--- src/rtl/pc_sequencer.sv ---
// rtl/pc_sequencer.sv - program counter owner and next-PC sequencer
// Optional misaligned-target trap enabled by defining PC_MISALIGN_TRAP_EN.
module pc_sequencer #(
  parameter int                    DATA_WIDTH  = 32,
  parameter logic [DATA_WIDTH-1:0] RESET_PC    = '0,
  parameter logic [DATA_WIDTH-1:0] TRAP_VECTOR = DATA_WIDTH'(32'h0000_0010)
) (
  input  logic                  clk,
  input  logic                  rst_n,
  input  logic                  redir_valid,
  input  logic [DATA_WIDTH-1:0] redir_target,
  input  logic                  stall,
  input  logic                  imem_ready,
  output logic [DATA_WIDTH-1:0] pc,
  output logic [DATA_WIDTH-1:0] pc_next,
  output logic                  pc_src,
  output logic                  flush_d,
  output logic                  flush_e,
  output logic                  redir_pending
`ifdef PC_MISALIGN_TRAP_EN
  ,
  output logic                  misaligned
`endif
);

  typedef enum logic {RUN, PEND} state_e;

  state_e                state_q, state_d;
  logic [DATA_WIDTH-1:0] pc_q, pc_d;
  logic [DATA_WIDTH-1:0] pend_target_q, pend_target_d;
  logic [DATA_WIDTH-1:0] pc_plus4;
  logic [DATA_WIDTH-1:0] eff_target;
  logic [DATA_WIDTH-1:0] next_pc;
  logic                  trap_hit;

`ifdef PC_MISALIGN_TRAP_EN
  assign trap_hit   = redir_valid && (redir_target[1:0] != 2'b00);
  assign misaligned = trap_hit;
`else
  assign trap_hit   = 1'b0;
`endif

  // Without the trap a misaligned target is silently rounded down to a word.
  assign eff_target = trap_hit ? TRAP_VECTOR
                               : (redir_target & ~DATA_WIDTH'(3));
  assign pc_plus4   = pc_q + DATA_WIDTH'(4);

  always_comb begin
    state_d       = state_q;
    pc_d          = pc_q;
    pend_target_d = pend_target_q;
    next_pc       = pc_plus4;
    pc_src        = 1'b0;
    flush_d       = 1'b0;
    flush_e       = 1'b0;
    case (state_q)
      RUN: begin
        if (redir_valid) begin
          pc_src  = 1'b1;
          flush_d = 1'b1;
          flush_e = 1'b1;
          next_pc = eff_target;
          if (imem_ready) begin
            pc_d = eff_target;
          end else begin
            pend_target_d = eff_target;
            state_d       = PEND;
          end
        end else if (!stall && imem_ready) begin
          pc_d = pc_plus4;
        end
      end
      PEND: begin
        // Stall is deliberately ignored: the redirect must land before anything else.
        pc_src  = 1'b1;
        flush_d = 1'b1;
        next_pc = pend_target_q;
        if (redir_valid) begin
          flush_e       = 1'b1;
          pend_target_d = eff_target;
          next_pc       = eff_target;
        end
        if (imem_ready) begin
          pc_d    = next_pc;
          state_d = RUN;
        end
      end
      default: state_d = RUN;
    endcase
  end

  always_ff @(posedge clk or negedge rst_n) begin
    if (!rst_n) begin
      state_q       <= RUN;
      pc_q          <= RESET_PC;
      pend_target_q <= '0;
    end else begin
      state_q       <= state_d;
      pc_q          <= pc_d;
      pend_target_q <= pend_target_d;
    end
  end

  assign pc            = pc_q;
  assign pc_next       = next_pc;
  assign redir_pending = (state_q == PEND);

endmodule

--- config.mk ---
export PLATFORM = asap7
export DESIGN_NAME = pc_sequencer
export DESIGN_NICKNAME = d
export VERILOG_FILES = /design/src/rtl/pc_sequencer.sv
export SDC_FILE = /design/constraint.sdc
export NUM_CORES = 1
export LEC_CHECK = 0
export BUFFER_PORTS_ARGS = -buffer_cell BUFx3_ASAP7_75t_R
export CORE_AREA = 1.2 1.2 13.9 14.1
export CORNER = WC
export CTS_CLUSTER_SIZE = 30
export DETAILED_ROUTE_END_ITERATION = 6
export DIE_AREA = 0 0 15.1 15.3
export HOLD_SLACK_MARGIN = 3.0
export REMOVE_ABC_BUFFERS = 1
export SYNTH_ARGS = -nofsm -noshare
export SYNTH_HDL_FRONTEND = slang
export SYNTH_SLANG_ARGS = --single-unit
--- constraint.sdc ---
# times in ps, capacitances in fF
create_clock -name clk -period 580 [get_ports clk]
set_input_delay 0 -clock clk [delete_from_list [all_inputs] [get_ports clk]]
set_output_delay 0 -clock clk [all_outputs]
set_load 5 [all_outputs]
==> results of run 1 <==
==> per-stage QoR <==
| stage | area (um^2) | TNS, ps |
|---|---|---|
| after floorplan | 62.4 | -6960 |
| after global placement | 76.1 | 0 |
| after detailed placement | 76.1 | 0 |
| after CTS | 87.4 | -7.03 |
| after global routing | 88.5 | -58.7 |
| final | 88.5 | 0 |
==> worst max path at each step <==
stage / cells past startpoint / endpoint / startpoint / slack (ps)
finish: 7 / pc_next[19] / pc[4]$_DFFE_PN0P_ / 4
global route: 7 / pc_next[19] / pc[4]$_DFFE_PN0P_ / -17
CTS: 6 / pc_next[31] / pc[2]$_DFFE_PN0P_ / -4
detailed placement: 6 / pc[19]$_DFFE_PN0P_ / pc[5]$_DFFE_PN0P_ / 43
global placement: 7 / pc_next[19] / pc[5]$_DFFE_PN0P_ / 49
floorplan: 2 / pend_target_q[10]$_DFFE_PN0P_ / redir_pending$_DFF_PN0_ / -185
==> worst register-to-register path, delay by kind of cell, from the launching register on <==
kind,cells,stage delay [ps]
compound gates,2,83
buf+inv,2,73
flops,1,98
simple gates,3,222
==> cell type report <==
cell class / count / area, um^2
multi-input cells: 311 / 32.5
repair buffers: 265 / 21.3
flip-flops and latches: 65 / 24.6
clock buffers: 15 / 1.98
fillers: 897 / 71.9
tie cells: 65 / 2.84
inverters: 57 / 2.51
well taps: 94 / 2.74
==> flip-flops by register name, summed over array words and instances (netlist names) <==
name,flops
pend_target_q,32
pc,32
redir_pending,1
==> cell usage in the layout (no fill, tap or decap), types with 4 or more instances in the layout <==
cell type,Yosys,final
BUFx3,2,112
BUFx2,46,149
OA211x2,5,5
OR4x1,11,10
TIEHIx1,1,65
OAI21x1,22,22
AND2x2,24,24
AO21x1,26,25
BUFx10,0,4
INVx1,57,56
OR5x1,8,8
NAND2x1,56,56
BUFx4,0,9
DFFASRHQNx1,65,65
OR2x2,8,8
XNOR2x2,8,8
OR3x1,34,34
OA21x2,70,70
AO221x1,14,14
AOI22x1,5,5
==> logic make-up after synthesis <==
| kind of cell | synth area share |
|---|---|
| AO/OA/AOI/OAI | 0.273 |
| AND/OR/NAND/NOR | 0.220 |
| buffers and inverters | 0.0975 |
| flip-flops | 0.389 |
| XOR/XNOR | 0.0203 |
| other | 0.000691 |
==> metal layers <==
layer  wire length, um  track usage
M4                 145       0.0194
M5                  61       0.0301
M7                   0            0
M2                 670        0.203
M3                 833        0.183
M6                   0            0
==> what timing repair did <==
action | in CTS | in global routing
hold endpoints to repair | 105 | 0
setup buffers | 24 | 13
cloned | 0 | 1
pin swaps | 11 | 8
hold buffers | 99 | 0
setup endpoints to repair | 11 | 10
==> where the power goes <==
part	leakage, nW	switching, mW	total [mW]	internal (mW)
clock network	36.1	0.0372	0.0873	0.0501
logic	691	0.0892	0.172	0.0823
registers	166	0.0130	0.121	0.108
==> impl_metrics.env, run 1 <==
export IMPL_ys_seq_area_frac=0.389
export IMPL_critPathMostFrequentCell="OR5x1"
export IMPL_endpoint_kind="output pin"
export IMPL_leakage_nw=893
export IMPL_die_area_um2=231
export IMPL_hold_depth=4
export IMPL_cp_cell_sequence="OR5x1, OR4x1, BUFx6f, OR5x1, OA211x2, AOI21x1, BUFx3"
export IMPL_io_pins=105
export IMPL_drtIter0Drc=139
export IMPL_wl_per_cell_um=1.96
export IMPL_syn_area_um2=63.3
export IMPL_fin_crit_ps=576
export IMPL_synth_ff_type="DFFASRHQNx1"
export IMPL_drv_slew=0
export IMPL_vias=5713
export IMPL_portBuffers=102
export IMPL_core_area_um2=160
export IMPL_nNetsFinal=811
export IMPL_grt_first_pass_wirelength_um=2630
export IMPL_cp_start_kind="register"
export IMPL_grt_pass1_vias=5355
export IMPL_fin_util=0.552
export IMPL_area_growth_pct=39.8
export IMPL_yosys_warnings=1
export IMPL_clk_pin_slew_ps=34
export IMPL_hpwlAfterDp_um=1150
export IMPL_fp_dieW_um=15.1
export IMPL_drive_above_1_share=0.519
export IMPL_rows=47
export IMPL_yosys_area_top_type="DFFASRHQNx1"
export IMPL_r2r_start="pc[4]$_DFFE_PN0P_"
export IMPL_grt_max_degree=47
export IMPL_max_freq_mhz=1730
export IMPL_worstMarginPinSlew_ps=232
export IMPL_die_y_um=15.3
export IMPL_cts_buffers=9
export IMPL_clock_latency_ps=92
export IMPL_finalHoldViolations=0
export IMPL_power_density_nw_per_um2=4300
export IMPL_maxCapViolCount=0
export IMPL_cp_arrival_ps=576
export IMPL_synth_seq_cells=65
export IMPL_grt_ovfl_total=0
export IMPL_cts_tree="done"
export IMPL_yosysMostFrequentCell="OA21x2"
export IMPL_gp_congestion=0.564
export IMPL_worstPathMaxFanout=7
export IMPL_cp_required_ps=580
export IMPL_outcome="finished clean"
export IMPL_synthArstFlopShare=1.00
export IMPL_crit_family="simple AND/OR/NAND/NOR gates"
export IMPL_initial_utilization=0.395
export IMPL_hold_class="in2reg"
export IMPL_drcViolationCount=0
export IMPL_drtAntennaViolNets=0
export IMPL_r2r_end="pc[19]$_DFFE_PN0P_"
export IMPL_rsz0062_at_grt="yes"
export IMPL_syn_inst=483
export IMPL_crit_path_top_delay_cell="DFFASRHQNx1"
export IMPL_reg2reg_depth=7
export IMPL_dp_cells=720
export IMPL_clockBufferDepth=2
export IMPL_htreeDepth=3
export IMPL_track_usage=0.0895
export IMPL_maxSlewHeadroom=0.277
export IMPL_fin_skew_ps=6.29
export IMPL_p_total_uw=381
export IMPL_synth_common_cells="OA21x2, DFFASRHQNx1, INVx1"
export IMPL_root_buffer="BUFx4"
export IMPL_period_share=0.994
export IMPL_holdCritStartpoint="redir_target[8]"
export IMPL_cts_sinks=65
export IMPL_irDropWorstVdd_v=0.00137
export IMPL_syn_area_per_cell_um2=0.131
export IMPL_min_to="pc[8]$_DFFE_PN0P_"
export IMPL_n_antenna_cell=0
export IMPL_dr_pass1_iters=4
export IMPL_drt_total_wl_um=1710
export IMPL_synth_cell_types=28
export IMPL_max_stage_delay_ps=98
export IMPL_vias_per_cell=6.55
export IMPL_hold_ws_ps=7.79
export IMPL_worstSetupPathType="reg2out"
export IMPL_setup_viol=0
export IMPL_path_buf_inv=2
export IMPL_r2r_setup_slack_ps=69
export IMPL_pre_cts_ws_ps=42.6
export IMPL_final_setup_worst_slack_ps=3.52
export IMPL_stdcell_count=872
export IMPL_yosysTopAreaCellShare=0.389
export IMPL_yosys_top_cells_area="DFFASRHQNx1, OA21x2, NAND2x1, BUFx2, OR3x1"
No activity file was read; power rests on OpenSTA's default activity.
==> run 2, diff against run 1 <==
BUFFER_PORTS_ARGS = not set   (was -buffer_cell BUFx3_ASAP7_75t_R)
DONT_BUFFER_PORTS = 1   (was not set)
SKIP_CTS_REPAIR_TIMING = 1   (was not set)
==> impl_metrics.env, run 2 (synthesized netlist as in run 1, its figures left out) <==
export IMPL_period_share=1.02
export IMPL_vias_per_cell=6.84
export IMPL_worstSetupPathType="reg2out"
export IMPL_multi_input_area_um2=32.7
export IMPL_die_area_um2=231
export IMPL_max_freq_mhz=1700
export IMPL_fin_skew_ps=5.91
export IMPL_fp_dieW_um=15.1
export IMPL_n_antenna_cell=0
export IMPL_wl_m3_um=845
export IMPL_grt_first_pass_wirelength_um=2340
export IMPL_stdcell_count=810
export IMPL_area_growth_pct=30.9
export IMPL_p_total_uw=357
export IMPL_switching_power_uw=136
export IMPL_wl_per_cell_um=2.10
export IMPL_grt_max_degree=66
export IMPL_initial_utilization=0.395
export IMPL_cp_arrival_ps=590
export IMPL_setup_viol=2
export IMPL_clockBufferDepth=2
export IMPL_final_cell_mix="BUFx2, OA21x2, DFFASRHQNx1, TIEHIx1, INVx1"
export IMPL_final_setup_worst_slack_ps=-9.97
export IMPL_drtAntennaViolNets=0
export IMPL_seq_area_um2=24.6
export IMPL_fin_crit_ps=590
export IMPL_rsz0062_at_grt="yes"
export IMPL_grt_pass1_vias=4345
export IMPL_drcViolationCount=0
export IMPL_cts_tree="done"
export IMPL_violations="negative hold slack, negative setup slack"
export IMPL_nFillCells=866
export IMPL_drt_total_wl_um=1700
export IMPL_irDropWorstVdd_v=0.00116
export IMPL_hold_class="in2reg"
export IMPL_outcome="finished with violations"
export IMPL_cts_buffers=9
export IMPL_cp_required_ps=580
export IMPL_cts_sinks=65
export IMPL_worstMarginPinSlew_ps=237
export IMPL_max_stage_delay_ps=126
export IMPL_wl_m2_um=604
export IMPL_maxCapViolCount=0
export IMPL_hold_ws_ps=-31.9
export IMPL_endpoint_kind="output pin"
export IMPL_track_usage=0.0824
export IMPL_clock_latency_ps=93
export IMPL_dpl_cell_area_um2=68.3
export IMPL_core_area_um2=160
export IMPL_clk_pin_slew_ps=34
export IMPL_pwr_share_seq=0.344
export IMPL_dr_pass1_iters=4
export IMPL_crit_path_top_delay_cell="DFFASRHQNx1"
export IMPL_hpwlAfterDp_um=1110
export IMPL_wl_m4_um=184
export IMPL_maxSlewHeadroom=0.259
export IMPL_final_common_cell="BUFx2"
export IMPL_cp_cell_sequence="OR4x1, OR4x1, OR4x2, OA211x2, OR3x2"
export IMPL_power_density_nw_per_um2=4300
export IMPL_p_int_uw=220
export IMPL_rows=47
export IMPL_htreeDepth=3
export IMPL_finalHoldViolations=2
export IMPL_crit_family="simple AND/OR/NAND/NOR gates"
export IMPL_die_y_um=15.3
export IMPL_leakage_nw=784
export IMPL_drive_above_1_share=0.487
export IMPL_path_buf_inv=0
export IMPL_design_area_um2=82.9
export IMPL_grt_ovfl_total=0
export IMPL_dp_cells=632
export IMPL_vias=5544
export IMPL_io_pins=105
export IMPL_gp_congestion=0.583
export IMPL_drtIter0Drc=135
export IMPL_critPathMostFrequentCell="OR4x1"
export IMPL_drv_slew=0
export IMPL_worstPathMaxFanout=6
export IMPL_p_clk_frac=0.232
export IMPL_portBuffers=0
export IMPL_root_buffer="BUFx4"
export IMPL_nNetsFinal=749
export IMPL_p_sw_frac=0.381
export IMPL_cp_start_kind="register"
export IMPL_pwr_share_comb=0.424
export IMPL_fin_tns_setup_ps=-12.9
[run 2: cell count changes in the layout (fill, tap and decap cells not counted), moves of 3 or more]
cell	change
AO21x2	+4
AO21x1	-4
BUFx8	+4
BUFx10	-3
BUFx2	+35
BUFx3	-100
[run 2: power groups by stage]
stage,Sequential (mW),Clock [mW],Combinational [mW]
finish,0.123,0.0829,0.151
global route,0.124,0.0880,0.158
CTS,0.123,0.0842,0.124
detailed placement,0.125,0,0.123
global placement,0.125,0,0.123
floorplan,0.128,0,0.101
[run 2: metrics by stage]
| step | util | hold slack, ps | setup slack [ps] |
|---|---|---|---|
| floorplan | - | -28.2 | -185 |
| global placement | 0.426 | -23.8 | 49.2 |
| detailed placement | 0.426 | -23.9 | 42.9 |
| CTS | 0.438 | -130 | -56.2 |
| global route | 0.517 | -39.0 | -25.8 |
| finish | 0.517 | -31.9 | -9.97 |
[run 2: cell type report]
class / instances / area share
flip-flops and latches: 65 / 0.297
tie cells: 65 / 0.0343
well taps: 94 / 0.0331
clock inverters: 1 / 0.000880
inverters: 57 / 0.0303
clock buffers: 14 / 0.0220
repair buffers: 203 / 0.187
multi-input cells: 311 / 0.395
[run 2: worst paths after layout]
kind                                                   start                       endpoint  slack, ps  cells after the start
worst min-delay path                        redir_target[30]  pend_target_q[30]$_DFFE_PN0P_        -32                      3
max in group asynchronous                              rst_n              pc[1]$_DFFE_PN0P_        510                      5
worst max register to register             pc[2]$_DFFE_PN0P_             pc[19]$_DFFE_PN0P_         55                      7
worst max-delay path                      pc[16]$_DFFE_PN0P_                    pc_next[31]        -10                      5
worst min register to register  pend_target_q[0]$_DFFE_PN0P_   pend_target_q[0]$_DFFE_PN0P_        101                      2
min in group asynchronous                              rst_n             pc[14]$_DFFE_PN0P_         21                      5
[run 2: tightest hold or removal path, stage by stage]
cell and delay [ps]:
BUFx2 25, OA21x2 35, BUFx2 26
[run 2: routing by layer]
metal,vias up,share of wire,GRT usage
M2,3079,0.36,0.179
M3,368,0.50,0.155
M5,0,0.038,0.0385
M7,-,0,0
M6,0,0,0
M4,76,0.11,0.0332
M1,2021,-,-
==> run 3, diff against run 2 <==
--- a/config.mk
+++ b/config.mk
@@ -6,9 +6,10 @@
 export NUM_CORES = 1
 export LEC_CHECK = 0
-export CORE_AREA = 1.2 1.2 13.9 14.1
+export ABC_AREA = 1
+export CORE_AREA = 1.2 1.2 14.1 14.3
 export CORNER = WC
 export CTS_CLUSTER_SIZE = 30
 export DETAILED_ROUTE_END_ITERATION = 6
-export DIE_AREA = 0 0 15.1 15.3
+export DIE_AREA = 0 0 15.3 15.5
 export DONT_BUFFER_PORTS = 1
 export HOLD_SLACK_MARGIN = 3.0
==> constraint.sdc (replaced) <==
# times in ps, capacitances in fF
create_clock -name clk -period 580 [get_ports clk]
set_input_delay 0 -clock clk [delete_from_list [all_inputs] [get_ports clk]]
set_output_delay 0 -clock clk [all_outputs]
set_load 2 [all_outputs]
==> impl_metrics.env, run 3 <==
export IMPL_outcome="finished with violations"
export IMPL_violations="negative hold slack"
export IMPL_yosys_area_top_type="DFFASRHQNx1"
export IMPL_power_density_nw_per_um2=3950
export IMPL_r2r_setup_slack_ps=92
export IMPL_drtIter0Drc=74
export IMPL_crit_path_top_delay_cell="DFFASRHQNx1"
export IMPL_fp_dieW_um=15.3
export IMPL_cts_tree="done"
export IMPL_fin_crit_ps=538
export IMPL_clock_latency_ps=94
export IMPL_finalHoldViolations=13
export IMPL_cp_start_kind="register"
export IMPL_drt_total_wl_um=1590
export IMPL_p_int_uw=200
export IMPL_pwr_share_seq=0.369
export IMPL_rows=47
export IMPL_hpwlAfterDp_um=1080
export IMPL_wl_m3_um=780
export IMPL_drive_above_1_share=0.292
export IMPL_r2r_start="pc[2]$_DFFE_PN0P_"
export IMPL_final_setup_worst_slack_ps=42.3
export IMPL_drtAntennaViolNets=0
export IMPL_syn_inst=524
export IMPL_period_share=0.927
export IMPL_worstSetupPathType="reg2out"
export IMPL_grt_max_degree=66
export IMPL_yosysTopAreaCellShare=0.381
export IMPL_track_usage=0.0778
export IMPL_synth_compound_area_frac=0.233
export IMPL_htreeDepth=3
export IMPL_switching_power_uw=119
export IMPL_synth_cell_types=28
export IMPL_synth_common_cells="INVx1, NOR2x1, DFFASRHQNx1"
export IMPL_grt_first_pass_wirelength_um=2290
export IMPL_cp_required_ps=580
export IMPL_startpoint="pc[2]$_DFFE_PN0P_"
export IMPL_core_area_um2=163
export IMPL_endpoint_kind="output pin"
export IMPL_synthXorXnorAreaFrac=0.0250
export IMPL_n_antenna_cell=0
export IMPL_p_total_uw=319
export IMPL_io_pins=105
export IMPL_yosys_area_share_simple=0.244
export IMPL_syn_area_um2=64.7
export IMPL_wl_per_cell_um=1.96
export IMPL_cp_arrival_ps=538
export IMPL_yosysMostFrequentCell="INVx1"
export IMPL_drv_slew=0
export IMPL_maxCapViolCount=0
export IMPL_worstPathMaxFanout=6
export IMPL_wl_m4_um=189
export IMPL_rsz0062_at_grt="no"
export IMPL_dr_pass1_iters=4
export IMPL_drcViolationCount=0
export IMPL_critPathMostFrequentCell="NOR2x2"
export IMPL_crit_family="simple AND/OR/NAND/NOR gates"
export IMPL_synth_seq_cells=65
export IMPL_cts_buffers=9
export IMPL_initial_utilization=0.397
export IMPL_irDropWorstVdd_v=0.00150
export IMPL_hold_class="in2reg"
export IMPL_die_y_um=15.5
export IMPL_max_freq_mhz=1860
export IMPL_clockBufferDepth=2
export IMPL_fin_util=0.495
export IMPL_gp_congestion=0.536
export IMPL_vias=5093
export IMPL_fin_tns_setup_ps=0
export IMPL_grt_ovfl_total=0
export IMPL_synth_comb_area_leader="simple AND/OR/NAND/NOR gates"
export IMPL_root_buffer="BUFx4"
export IMPL_fin_skew_ps=6.62
export IMPL_die_area_um2=237
export IMPL_worstMarginPinSlew_ps=193
export IMPL_yosys_warnings=1
export IMPL_yosys_top_cells_area="DFFASRHQNx1, NOR2x1, AOI21x1, INVx1, AO21x1"
export IMPL_portBuffers=0
export IMPL_clk_pin_slew_ps=32
export IMPL_nNetsFinal=750
export IMPL_final_cell_mix="BUFx2, INVx1, NOR2x1, DFFASRHQNx1, TIEHIx1"
export IMPL_wl_m2_um=574
export IMPL_synthAdderAreaFrac=0
export IMPL_synthArstFlopShare=1.00
export IMPL_p_sw_frac=0.373
export IMPL_max_stage_delay_ps=125
export IMPL_synth_ff_type="DFFASRHQNx1"
export IMPL_cp_cell_sequence="NOR2x2, NAND2x2, NOR2x2, NAND2x1, NOR2x1, XOR2x2, AOI21x1, INVx1"
export IMPL_maxSlewHeadroom=0.398
export IMPL_final_common_cell="BUFx2"
export IMPL_hold_ws_ps=-29.0
export IMPL_pwr_share_comb=0.353
export IMPL_p_clk_frac=0.279
export IMPL_holdCritStartpoint="stall"
export IMPL_setup_viol=0
export IMPL_cts_sinks=65
export IMPL_ys_seq_area_frac=0.381
export IMPL_path_buf_inv=1
export IMPL_vias_per_cell=6.27
export IMPL_grt_pass1_vias=4251
export IMPL_pre_cts_ws_ps=123
export IMPL_syn_area_per_cell_um2=0.124
export IMPL_area_growth_pct=24.8
export IMPL_leakage_nw=729
## run 3: cell count changes after synthesis, moves of 18 or more
cell     change
NOR2x1      +76
AOI21x1     +46
BUFx2       -24
AND3x1      +29
NAND2x1     -22
AO21x1      +18
OA21x2      -62
OAI21x1     -18
INVx1       +41
OR3x1       -31
AO22x1      +26
## run 3: path summary, 6_finish.rpt
path | cells after the start | to
setup / recovery | 8 | pc_next[28]
hold / removal | 3 | pc[3]$_DFFE_PN0P_
setup reg to reg | 9 | pc[28]$_DFFE_PN0P_
hold reg to reg | 1 | pend_target_q[1]$_DFFE_PN0P_
max in group asynchronous | 5 | redir_pending$_DFF_PN0_
min in group asynchronous | 5 | pend_target_q[21]$_DFFE_PN0P_
## run 3: cells by family after synthesis
logic type | count (synthesis)
DFF | 65
other | 1
buffers and inverters | 138
AOI/OAI and AO/OA | 136
and+or+nand+nor | 174
xor gates and xnor gates | 10
## run 3: metal layers
layer	vias up	part of all wire	GRT usage
M7	-	0	0
M2	2791	0.36	0.160
M3	285	0.49	0.149
M4	58	0.12	0.0508
M1	1959	-	-
M5	0	0.030	0.0227
M6	0	0	0
## run 3: per-stage QoR
stage | instances | cell area, um^2
floorplan | 556 | 64.8
global placement | 659 | 68.4
detailed placement | 659 | 68.4
CTS | 675 | 70.5
global route | 812 | 80.8
finish | 812 | 80.8
## run 3: layout make-up
class	instances	area, um^2
Clock buffer	14	1.91
Clock inverter	2	0.160
Fill cell	898	82.3
Inverter	106	4.80
Multi-Input combinational cell	320	32.5
Sequential cell	65	24.6
Tap cell	94	2.74
Tie cell	65	2.84
Timing Repair Buffer	146	11.2
## run 3: tightest hold or removal path, delay by kind of cell
family | cells | cell delay (ps)
compound gates | 2 | 83
buf+inv | 1 | 6
## run 3: power by group through the flow
stage	logic [mW]	registers, mW	clock network (mW)
6_report	0.113	0.118	0.0890
4_1_cts	0.0912	0.118	0.0900
3_3_place_gp	0.0900	0.120	0
3_5_place_dp	0.0906	0.120	0
2_1_floorplan	0.0803	0.118	0
5_1_grt	0.120	0.119	0.0940
